## src/rtl/tl_sensor_cond_pkg.sv

```systemverilog
// Shared definitions for the traffic-light sensor conditioning stage.
// Provides the default build parameters and the per-channel presence FSM
// state encoding used by tl_sensor_chan.
package tl_sensor_cond_pkg;

  // Default build parameters
  localparam int unsigned DB_CYCLES_DEF   = 4;
  localparam int unsigned HOLD_CYCLES_DEF = 8;
  localparam int unsigned CNT_W_DEF       = 8;

  // Presence FSM encoding; 2'b11 is unused and recovers to IDLE
  typedef enum logic [1:0] {
    IDLE    = 2'b00,
    PRESENT = 2'b01,
    HOLD    = 2'b10
  } state_e;

endpackage : tl_sensor_cond_pkg

```

## src/rtl/tl_sensor_chan.sv

```systemverilog
// One detector channel: 2-flop synchroniser, debounce, presence FSM with
// hold-off extension, and a saturating arrival counter.
// Ports:
//   clk, reset     - clock and synchronous active-high reset
//   raw            - raw asynchronous detector input
//   cnt_clr        - synchronous clear of the arrival counter
//   t              - conditioned traffic-present flag (registered)
//   car_cnt        - saturating count of entries into PRESENT (registered)
module tl_sensor_chan
  import tl_sensor_cond_pkg::*;
#(
  parameter int unsigned DB_CYCLES   = DB_CYCLES_DEF,
  parameter int unsigned HOLD_CYCLES = HOLD_CYCLES_DEF,
  parameter int unsigned CNT_W       = CNT_W_DEF
) (
  input  logic             clk,
  input  logic             reset,
  input  logic             raw,
  input  logic             cnt_clr,
  output logic             t,
  output logic [CNT_W-1:0] car_cnt
);

  localparam int unsigned DCNT_W = $clog2(DB_CYCLES) + 1;
  localparam int unsigned HCNT_W = $clog2(HOLD_CYCLES) + 1;

  localparam logic [DCNT_W-1:0] DB_LAST   = DCNT_W'(DB_CYCLES - 1);
  localparam logic [HCNT_W-1:0] HOLD_LAST = HCNT_W'(HOLD_CYCLES - 1);

  logic              s1_q, s1_d;
  logic              s2_q, s2_d;
  logic              db_q, db_d;
  logic [DCNT_W-1:0] dcnt_q, dcnt_d;
  state_e            state_q, state_d;
  logic [HCNT_W-1:0] hcnt_q, hcnt_d;
  logic              t_q, t_d;
  logic [CNT_W-1:0]  cnt_q, cnt_d;
  logic              enter_present_c;

  // Next-state logic for the whole channel
  always_comb begin
    s1_d    = raw;
    s2_d    = s1_q;
    db_d    = db_q;
    dcnt_d  = dcnt_q;
    state_d = state_q;
    hcnt_d  = hcnt_q;
    cnt_d   = cnt_q;

    // Debounce: a new level must persist DB_CYCLES cycles; any return restarts
    if (s2_q == db_q) begin
      dcnt_d = '0;
    end else if (dcnt_q == DB_LAST) begin
      db_d   = s2_q;
      dcnt_d = '0;
    end else begin
      dcnt_d = dcnt_q + DCNT_W'(1);
    end

    // Presence FSM; re-arrival during HOLD wins over hold expiry
    case (state_q)
      IDLE: begin
        if (db_q) state_d = PRESENT;
      end
      PRESENT: begin
        if (!db_q) begin
          state_d = HOLD;
          hcnt_d  = HOLD_LAST;
        end
      end
      HOLD: begin
        if (db_q) begin
          state_d = PRESENT;
        end else if (hcnt_q == '0) begin
          state_d = IDLE;
        end else begin
          hcnt_d = hcnt_q - HCNT_W'(1);
        end
      end
      default: state_d = IDLE;
    endcase

    enter_present_c = (state_d == PRESENT) && (state_q != PRESENT);

    // Arrival counter: clear beats increment, saturate at all-ones
    if (cnt_clr) begin
      cnt_d = '0;
    end else if (enter_present_c && (cnt_q != '1)) begin
      cnt_d = cnt_q + CNT_W'(1);
    end

    t_d = (state_d != IDLE);
  end

  // State registers
  always_ff @(posedge clk) begin
    if (reset) begin
      s1_q    <= 1'b0;
      s2_q    <= 1'b0;
      db_q    <= 1'b0;
      dcnt_q  <= '0;
      state_q <= IDLE;
      hcnt_q  <= '0;
      t_q     <= 1'b0;
      cnt_q   <= '0;
    end else begin
      s1_q    <= s1_d;
      s2_q    <= s2_d;
      db_q    <= db_d;
      dcnt_q  <= dcnt_d;
      state_q <= state_d;
      hcnt_q  <= hcnt_d;
      t_q     <= t_d;
      cnt_q   <= cnt_d;
    end
  end

  assign t       = t_q;
  assign car_cnt = cnt_q;

endmodule : tl_sensor_chan

```

## src/rtl/tl_sensor_cond.sv

```systemverilog
// Sensor conditioning stage for the traffic light controller: two
// independent, identical channels producing clean Ta/Tb flags and
// saturating per-street arrival counts.
// Ports:
//   clk, reset            - clock and synchronous active-high reset
//   raw_a, raw_b          - raw asynchronous detector inputs
//   cnt_clr               - synchronous clear of both arrival counters
//   Ta, Tb                - conditioned traffic-present flags
//   car_cnt_a, car_cnt_b  - saturating arrival counts
module tl_sensor_cond
  import tl_sensor_cond_pkg::*;
#(
  parameter int unsigned DB_CYCLES   = DB_CYCLES_DEF,
  parameter int unsigned HOLD_CYCLES = HOLD_CYCLES_DEF,
  parameter int unsigned CNT_W       = CNT_W_DEF
) (
  input  logic             clk,
  input  logic             reset,
  input  logic             raw_a,
  input  logic             raw_b,
  input  logic             cnt_clr,
  output logic             Ta,
  output logic             Tb,
  output logic [CNT_W-1:0] car_cnt_a,
  output logic [CNT_W-1:0] car_cnt_b
);

  tl_sensor_chan #(
    .DB_CYCLES   (DB_CYCLES),
    .HOLD_CYCLES (HOLD_CYCLES),
    .CNT_W       (CNT_W)
  ) u_chan_a (
    .clk     (clk),
    .reset   (reset),
    .raw     (raw_a),
    .cnt_clr (cnt_clr),
    .t       (Ta),
    .car_cnt (car_cnt_a)
  );

  tl_sensor_chan #(
    .DB_CYCLES   (DB_CYCLES),
    .HOLD_CYCLES (HOLD_CYCLES),
    .CNT_W       (CNT_W)
  ) u_chan_b (
    .clk     (clk),
    .reset   (reset),
    .raw     (raw_b),
    .cnt_clr (cnt_clr),
    .t       (Tb),
    .car_cnt (car_cnt_b)
  );

endmodule : tl_sensor_cond

```

## config.mk

```make
export PLATFORM = ihp-sg13g2
export DESIGN_NAME = tl_sensor_cond
export DESIGN_NICKNAME = d
export VERILOG_FILES = /design/src/rtl/tl_sensor_cond_pkg.sv /design/src/rtl/tl_sensor_chan.sv /design/src/rtl/tl_sensor_cond.sv
export SDC_FILE = /design/constraint.sdc
export NUM_CORES = 1
export LEC_CHECK = 0
export BUFFER_PORTS_ARGS = -buffer_cell sg13g2_buf_2
export CORE_ASPECT_RATIO = 1.5
export CORE_MARGIN = 22
export CORE_UTILIZATION = 55
export DETAILED_ROUTE_END_ITERATION = 8
export GPL_ROUTABILITY_DRIVEN = 1
export PLACE_DENSITY = 0.78
export SYNTH_ARGS = -nofsm -noshare
export SYNTH_HDL_FRONTEND = slang
export SYNTH_HIERARCHICAL = 1
export SYNTH_SLANG_ARGS = --single-unit
```

## constraint.sdc

```tcl
create_clock -name clk -period 1.1 [get_ports clk]
set_input_delay 0.11 -clock clk [delete_from_list [all_inputs] [get_ports clk]]
set_output_delay 0.11 -clock clk [all_outputs]
set_load 0.01 [all_outputs]
```

=== Word-level counts from Yosys, hierarchy flattened ===
Index checks and enable logic that the tools add are counted.

* Register bits: 42
* Bits of input ports: 5
* Output and inout bits: 18
* Logic and storage cells: 81

* Add/subtract/negate cells: 6
* Equality and inequality tests: 20
* Muxes and demuxes: 18
* Bitwise logic cells: 2
* Reduce and logical (&&, ||, !) cells: 19

{| class="wikitable"
|+ Operators with widths
! kind !! count
|-
| 2-to-1 mux 4 bit || 6
|-
| adder 8 x 1 -> 8 bit, second input constant || 2
|-
| 2-to-1 mux 2 bit || 8
|-
| inequality test 8 bit, second input constant || 2
|-
| one-hot mux 4 bit (2 select lines) || 2
|-
| inequality test 2 bit, second input constant || 6
|-
| one-hot mux 2 bit (3 select lines) || 2
|-
| equality test 2 x 1 -> 1 bit, second input constant || 4
|-
| logical NOT 4 bit || 2
|-
| AND reduction 4 bit || 2
|-
| nonzero test 2 bit || 4
|-
| subtractor 4 x 1 -> 4 bit, second input constant || 2
|-
| adder 3 x 1 -> 3 bit, second input constant || 2
|-
| equality test 3 x 2 -> 1 bit, second input constant || 2
|-
| OR reduction 3 bit || 2
|-
| equality test 2 bit, second input constant || 2
|-
| logical AND 1 bit || 4
|-
| logical NOT 2 bit || 2
|-
| inequality test 2 x 1 -> 1 bit, second input constant || 2
|-
| AND reduction 2 bit || 2
|-
| equality test 1 bit || 2
|-
| inverter 1 bit || 2
|-
| OR reduction 2 bit || 1
|}

=== Longest topological paths before layout ===
Gate-level depths: netlist of the first run.

* Word-level depth: 7
* Gate-level depth with buffers: 4
* Mapped depth without buffers: 4

=== Hierarchy ===
The synthesis of the first run kept the hierarchy.

{| class="wikitable"
|+ Modules (own cells, without submodules)
! module !! times used !! cells an instance !! area each (sq um) !! seq. area each (sq um)
|-
| tl_sensor_chan || 2 || 105 || 1841.6 || 1028.8
|}

=== Least setup slack after synthesis of the first run ===
Ideal clock, no wire load.

* Path type: register -> register
* From: register u_chan_a.cnt_q[0], in the netlist u_chan_a/car_cnt[0]
* To: register u_chan_a.cnt_q[5], in the netlist u_chan_a/car_cnt[5]
* Library setup time: 0.122 ns
* Arrival: 0.766 ns
* Data required time: 0.978 ns
* Setup slack: 0.212 ns
* Cell stages (with the launch flop): 5
* Path buffers: 0
* Period minus slack after synthesis: 0.888 ns
* Path through: dfrbpq_1 > nand3b_1 > nor3_2 > and2_1 > mux2_1

* Word-level cells in the longest chain between the ends: 2
* Elaborated cells between the ends (all ways): 3
* Classes of those cells: add/sub: 1; eq/ne: 1; reduce/logical: 1

{| class="wikitable"
|+ RTL lines
! what !! RTL line !! RTL
|-
| from (decl) || tl_sensor_chan.sv:37 || <nowiki>logic [CNT_W-1:0] cnt_q, cnt_d;</nowiki>
|-
| from (signal assigned) || tl_sensor_chan.sv:114 || <nowiki>cnt_q <= cnt_d;</nowiki>
|-
| parallel branches: the longest is 2 deep, another holds adder 8 x 1 -> 8 bit || - ||
|}

Parallel ways; which one is timed is not known.
A chain may end at the register's enable or synchronous reset.

=== Worst setup path in the final report of the first run ===
* From: register u_chan_a.db_q
* To: register u_chan_a.cnt_q[5], in the netlist u_chan_a/car_cnt[5]

* Word-level cells in the longest chain between the ends: 5
* Elaborated cells between the ends (all ways): 7
* Classes of those cells: eq/ne: 1; mux: 4; reduce/logical: 2

{| class="wikitable"
|+ RTL lines
! what !! RTL line !! RTL
|-
| from (decl) || tl_sensor_chan.sv:32 || <nowiki>logic db_q, db_d;</nowiki>
|-
| from (signal assigned) || tl_sensor_chan.sv:100 || <nowiki>db_q <= 1'b0;</nowiki>
|-
| from (signal assigned) || tl_sensor_chan.sv:109 || <nowiki>db_q <= db_d;</nowiki>
|-
| 2-to-1 mux 2 bit (on tied branches) || tl_sensor_chan.sv:72, tl_sensor_chan.sv:63, tl_sensor_chan.sv:66 ||
|-
| one-hot mux 2 bit (3 select lines) * || tl_sensor_chan.sv:61 || <nowiki>case (state_q)</nowiki>
|-
| equality test 2 x 1 -> 1 bit * || tl_sensor_chan.sv:83 || <nowiki>enter_present_c = (state_d == PRESENT) && (state_q != PRESENT);</nowiki>
|-
| logical AND 1 bit * || tl_sensor_chan.sv:83 ||
|-
| logical AND 1 bit * || tl_sensor_chan.sv:88 || <nowiki>end else if (enter_present_c && (cnt_q != '1)) begin</nowiki>
|}

Every way passes the cells marked *; elsewhere a longest branch is shown, timed or not.

==> results.yml, run 1 <==
clocking:
  cts_tree: "done"
  cts_root_buf: "buf_4"
  post_cts_resized: 0
  holdBufCountCts: 0
  postCtsSetupRepairBufs: 0
  cts_max_level: 3
  clockBufferDepth: 2
  cts_made_buffers: 9
  cts_sinks: 42
  clkLatencyLatePin_ns: 0.23
  cts.reportedPaths.clkPinSlew_ns: 0.04
power:
  leakage_nw: 157
  ir_drop_uv: 4250
  p_sw_frac: 0.139
  p_comb_frac: 0.019
  internal_power_mw: 2.40
  seq_power_share: 0.743
  powerDensity_nw_per_um2: 638
  switchingPower_uw: 387
  pwr-share-clk: 0.238
floorplanning:
  num_rows: 26
  die_h_um: 144
  die_w_um: 111
  core_area_sq_um: 6560
  ios: 23
  start_util: 0.562
  die_area_sq_um: 16000
  taps: 0
worst_setup_path:
  slowest_stage: "dfrbpq_1"
  cp_data_required_time_ns: 1.21
  cp_cell_sequence: "nand3b_1 > nor3_2 > and2_1 > mux2_1"
  reg2reg_slack_ns: 0.10
  critical_path.max_fanout: 8
  critPathMaxStageDelay_ns: 0.25
  crit_path_start_kind: "flop"
  crit_type: "flop to flop"
  setup.worst_path.end_class: "flop"
  crit_arrival_ns: 1.11
final_layout:
  n_antenna_cell: 0
  final_cell_mix: "dfrbpq_1, tiehi, buf_2, nor2_1, a21oi_1"
  final_util: 0.666
  area_delta_synth_final_pct: 18.5
  drive_gt1_frac: 0.126
  fillers: 323
  fin_nets: 294
routing:
  drc_errors: 0
  vias: 1613
  dr.pass1.iters: 4
  drtIter0Drc: 127
  post_drt_wl_per_cell_um: 18.7
  routed_wirelength_mm: 5.49
  viasPerCell: 5.51
  ant_nets: 0
yosys:
  yosys_warnings: 5
  ys_ff_latch: 42
  avgSynthCellArea_sq_um: 17.5
  ys_seq_area_frac: 0.559
  synth_area_sq_um: 3680
  synthFlopType: "dfrbpq_1"
  syn_inst: 210
  ys_types: 25
run_status:
  status: "finished clean"
timing:
  drv_slew: 0
  tns_ns: 0
  maxSlewHeadroom: 0.906
  setup-violations-final: 0
  rsz0062_at_grt: "no"
  period_minus_slack_ns: 0.996
  max_slew.worst_pin.slew_ns: 0.236
  post-route-period-util: 0.905
  final_hold_viol_count: 0
  finClkSkew_ns: 0.00357
  drv_fanout: 0
  max_freq_mhz: 1000
flow_run:
  cap_violations: 0
place:
  port_buffers: 22
  place.gp.congestion: 0.522
  detailed_place_hpwl_mm: 4.22
global_routing:
  grt_max_degree: 9
  grt_pass1_wl_mm: 9.02
  first_global_vias: 1522
  antenna_found_initial: 0
  groute.usage.overall: 0.0520
  grt_overflow: 0
min_path:
  min_path_type: "primary input to flop"
flip-flops by register name, indices dropped and copies added (netlist names), 2 cells and up:
register and count:
u_chan_a/car_cnt 8, u_chan_a/dcnt_q 3, u_chan_b/hcnt_q 4, u_chan_b/dcnt_q 3, u_chan_a/state_q 2, u_chan_b/state_q 2, u_chan_b/car_cnt 8, u_chan_a/hcnt_q 4
path summary, 6_finish.rpt:
| kind | cells after the start | from | to |
|---|---|---|---|
| worst max-delay path | 4 | u_chan_a/db_q | u_chan_a/car_cnt[5] |
| worst min-delay path | 2 | raw_a | u_chan_a/s1_q |
| worst max register to register | 4 | u_chan_a/db_q | u_chan_a/car_cnt[5] |
| worst min register to register | 1 | u_chan_b/s1_q | u_chan_b/s2_q |
power groups by stage:
stage	Sequential (mW)	Clock [mW]	Combinational (mW)
after CTS	2.07	0.679	0.0507
after detailed placement	2.10	0	0.0505
after floorplan	2.10	0	0.0350
after global placement	2.10	0	0.0499
after global routing	2.07	0.742	0.0609
final	2.07	0.662	0.0533
final cells by class:
cell class	instances	area, sq um	area share
repair buffers	32	272	0.0623
tie cells	42	305	0.0698
flip-flops and latches	42	2060	0.471
clock buffers	9	131	0.0299
inverters	10	54.4	0.0125
clock inverters	6	32.7	0.00748
multi-input cells	152	1510	0.347
critical path: cells and delay by family (launching register included):
family | cells | cell delay, ns
mux | 1 | 0.16
simple gates | 3 | 0.47
flops | 1 | 0.25
cells by family (layout without fill, tap and decap cells):
group	Yosys count	in the layout	synth area share
xor gates and xnor gates	4	4	0.0158
and+or+nand+nor	104	104	0.260
DFF	42	42	0.559
muxes	6	6	0.0305
buffers and inverters	14	57	0.0266
other	2	42	0.00394
AOI/OAI and AO/OA	38	38	0.104
cells in the mapped netlist, drive strengths merged (6+ instances only):
| master | n | area, sq um |
|---|---|---|
| dfrbpq | 42 | 2060 |
| a21oi | 22 | 210 |
| nor2 | 22 | 160 |
| nand2b | 14 | 127 |
| nand2 | 12 | 87.1 |
| nor3 | 12 | 123 |
| inv | 10 | 54.4 |
| nor2b | 10 | 90.7 |
| o21ai | 10 | 90.7 |
| and2 | 8 | 72.6 |
| nand3 | 8 | 72.6 |
| and4 | 6 | 87.1 |
| mux2 | 6 | 112 |
| nand3b | 6 | 76.2 |
stage by stage:
| step | area, sq um | worst slack, ns | power, mW | std cells | hold WS (ns) |
|---|---|---|---|---|---|
| 4_1_cts | 4370 | 0.109 | 2.80 | 293 | 0.0240 |
| 6_report | 4370 | 0.104 | 2.79 | 293 | 0.0291 |
| 5_1_grt | 4370 | 0.0466 | 2.87 | 293 | 0.00210 |
| 2_1_floorplan | 3970 | 0.212 | 2.13 | 250 | 0.169 |
| 3_5_place_dp | 4200 | 0.123 | 2.15 | 278 | 0.253 |
| 3_3_place_gp | 4200 | 0.168 | 2.15 | 278 | 0.250 |
layer usage:
| layer | track usage | routed length, um |
|---|---|---|
| Metal5 | 0 | 0 |
| Metal4 | 0 | 108 |
| Metal3 | 0.0671 | 2130 |
| Metal2 | 0.151 | 3250 |
(Power assumes the default switching activity.)
==> run 2, diff against run 1 <==
--- a/config.mk
+++ b/config.mk
@@ -11,7 +11,9 @@
 export CORE_UTILIZATION = 55
 export DETAILED_ROUTE_END_ITERATION = 8
 export GPL_ROUTABILITY_DRIVEN = 1
+export MAX_ROUTING_LAYER = Metal4
 export PLACE_DENSITY = 0.78
+export SLEW_MARGIN = 20
 export SYNTH_ARGS = -nofsm -noshare
 export SYNTH_HDL_FRONTEND = slang
 export SYNTH_HIERARCHICAL = 1
==> run 2 against run 1 <==
  * Non-clock buffer count unchanged
  * Combinational power about the same
  * Largest power group unchanged
  * Critical path type unchanged
  * Setup slack worse by 0.0055 ns
  * Final area unchanged
  * Register-to-register slack about the same
==> results.yml, run 2 (same netlist as run 1, synthesis figures left out) <==
run_status:
  status: "finished clean"
global_routing:
  grt_pass1_wl_mm: 8.99
  antenna_found_initial: 0
  grt_overflow: 0
  first_global_vias: 1536
  groute.usage.overall: 0.0714
  grt_use_metal4: 0
  use_metal2: 0.147
  metal3_usage: 0.0680
  grt_max_degree: 9
  grt-busiest-layer: "Metal2"
final_layout:
  final_cell_mix: "dfrbpq_1, tiehi, buf_2, nor2_1, a21oi_1"
  fin_nets: 294
  area_delta_synth_final_pct: 18.5
  drive_gt1_frac: 0.126
  n_antenna_cell: 0
clocking:
  post_cts_resized: 0
  cts_root_buf: "buf_4"
  clkLatencyLatePin_ns: 0.23
  cts_made_buffers: 9
  cts_tree: "done"
  cts_sinks: 42
  cts.reportedPaths.clkPinSlew_ns: 0.05
  cts_max_level: 3
  postCtsSetupRepairBufs: 0
  holdBufCountCts: 0
  clockBufferDepth: 2
floorplanning:
  start_util: 0.562
  die_h_um: 144
  num_rows: 26
  core_area_sq_um: 6560
  taps: 0
  die_w_um: 111
  die_area_sq_um: 16000
  ios: 23
place:
  detailed_place_hpwl_mm: 4.22
  port_buffers: 22
  place.gp.congestion: 0.632
flow_run:
  cap_violations: 0
routing:
  wl_metal3_mm: 2.13
  viasPerCell: 5.45
  post_drt_wl_per_cell_um: 18.8
  drtIter0Drc: 109
  drc_errors: 0
  route.metal4.wl_um: 85
  wl_metal2_mm: 3.29
  routed_wirelength_mm: 5.51
  dr.pass1.iters: 4
  vias: 1598
  ant_nets: 0
power:
  leakage_nw: 157
  ir_drop_uv: 4250
  powerDensity_nw_per_um2: 639
timing:
  period_minus_slack_ns: 1.00
  post-route-period-util: 0.910
  maxSlewHeadroom: 0.905
  drv_slew: 0
  max_freq_mhz: 999
  drv_fanout: 0
  tns_ns: 0
  rsz0062_at_grt: "no"
  holdWs_ns: 0.0285
  max_slew.worst_pin.slew_ns: 0.237
  final_hold_viol_count: 0
  finClkSkew_ns: 0.00359
  setup-violations-final: 0
worst_setup_path:
  setup.worst_path.end_class: "flop"
  cp_data_required_time_ns: 1.21
  crit_arrival_ns: 1.12
  crit_type: "flop to flop"
  critical_path.max_fanout: 8
  crit_path_start_kind: "flop"
min_path:
  min_path_type: "primary input to flop"
==> run 2: cell counts in the layout (fill, tap and decap cells not counted) <==
Identical to the previous run, type by type.
==> run 2: critical path, stage by stage, from the launching register on <==
cell and delay (ns):
dfrbpq_1 0.25, nand3b_1 0.21, nor3_2 0.14, and2_1 0.13
mux2_1 0.16
==> run 2: final cells by class <==
class                   instances  area [sq um]
tie cells                      42           305
multi-input cells             152          1510
clock buffers                   9           131
fillers                       323          2190
repair buffers                 32           272
inverters                      10          54.4
flip-flops and latches         42          2060
clock inverters                 6          32.7
==> run 2: final timing paths <==
kind                 startpoint                   to  slack (ns)  cells after the start
setup reg to reg  u_chan_a/db_q  u_chan_a/car_cnt[5]         0.1                      4
setup / recovery  u_chan_a/db_q  u_chan_a/car_cnt[5]         0.1                      4
hold reg to reg   u_chan_b/s1_q        u_chan_b/s2_q        0.26                      1
hold / removal            raw_a        u_chan_a/s1_q        0.03                      2
==> run 2: per-layer routing <==
metal / vias up / part of all wire
Metal2: 694 / 0.60
Metal5: - / 0
Metal1: 878 / -
Metal3: 26 / 0.39
Metal4: 0 / 0.015
==> run 2: per-stage QoR <==
| stage | cells | util | setup WS, ns | power, mW | cell area (sq um) |
|---|---|---|---|---|---|
| floorplan | 250 | - | 0.212 | 2.13 | 3970 |
| global placement | 278 | 0.641 | 0.168 | 2.15 | 4200 |
| detailed placement | 278 | 0.641 | 0.123 | 2.15 | 4200 |
| CTS | 293 | 0.666 | 0.109 | 2.80 | 4370 |
| global route | 293 | 0.666 | 0.0473 | 2.87 | 4370 |
| finish | 293 | 0.666 | 0.0988 | 2.79 | 4370 |
==> run 2: power by group <==
| part | internal (mW) | switching (mW) | total (mW) |
|---|---|---|---|
| logic | 0.0145 | 0.0388 | 0.0534 |
| registers | 2.07 | 0.00266 | 2.07 |
| clock network | 0.317 | 0.347 | 0.663 |
| total | 2.40 | 0.388 | 2.79 |
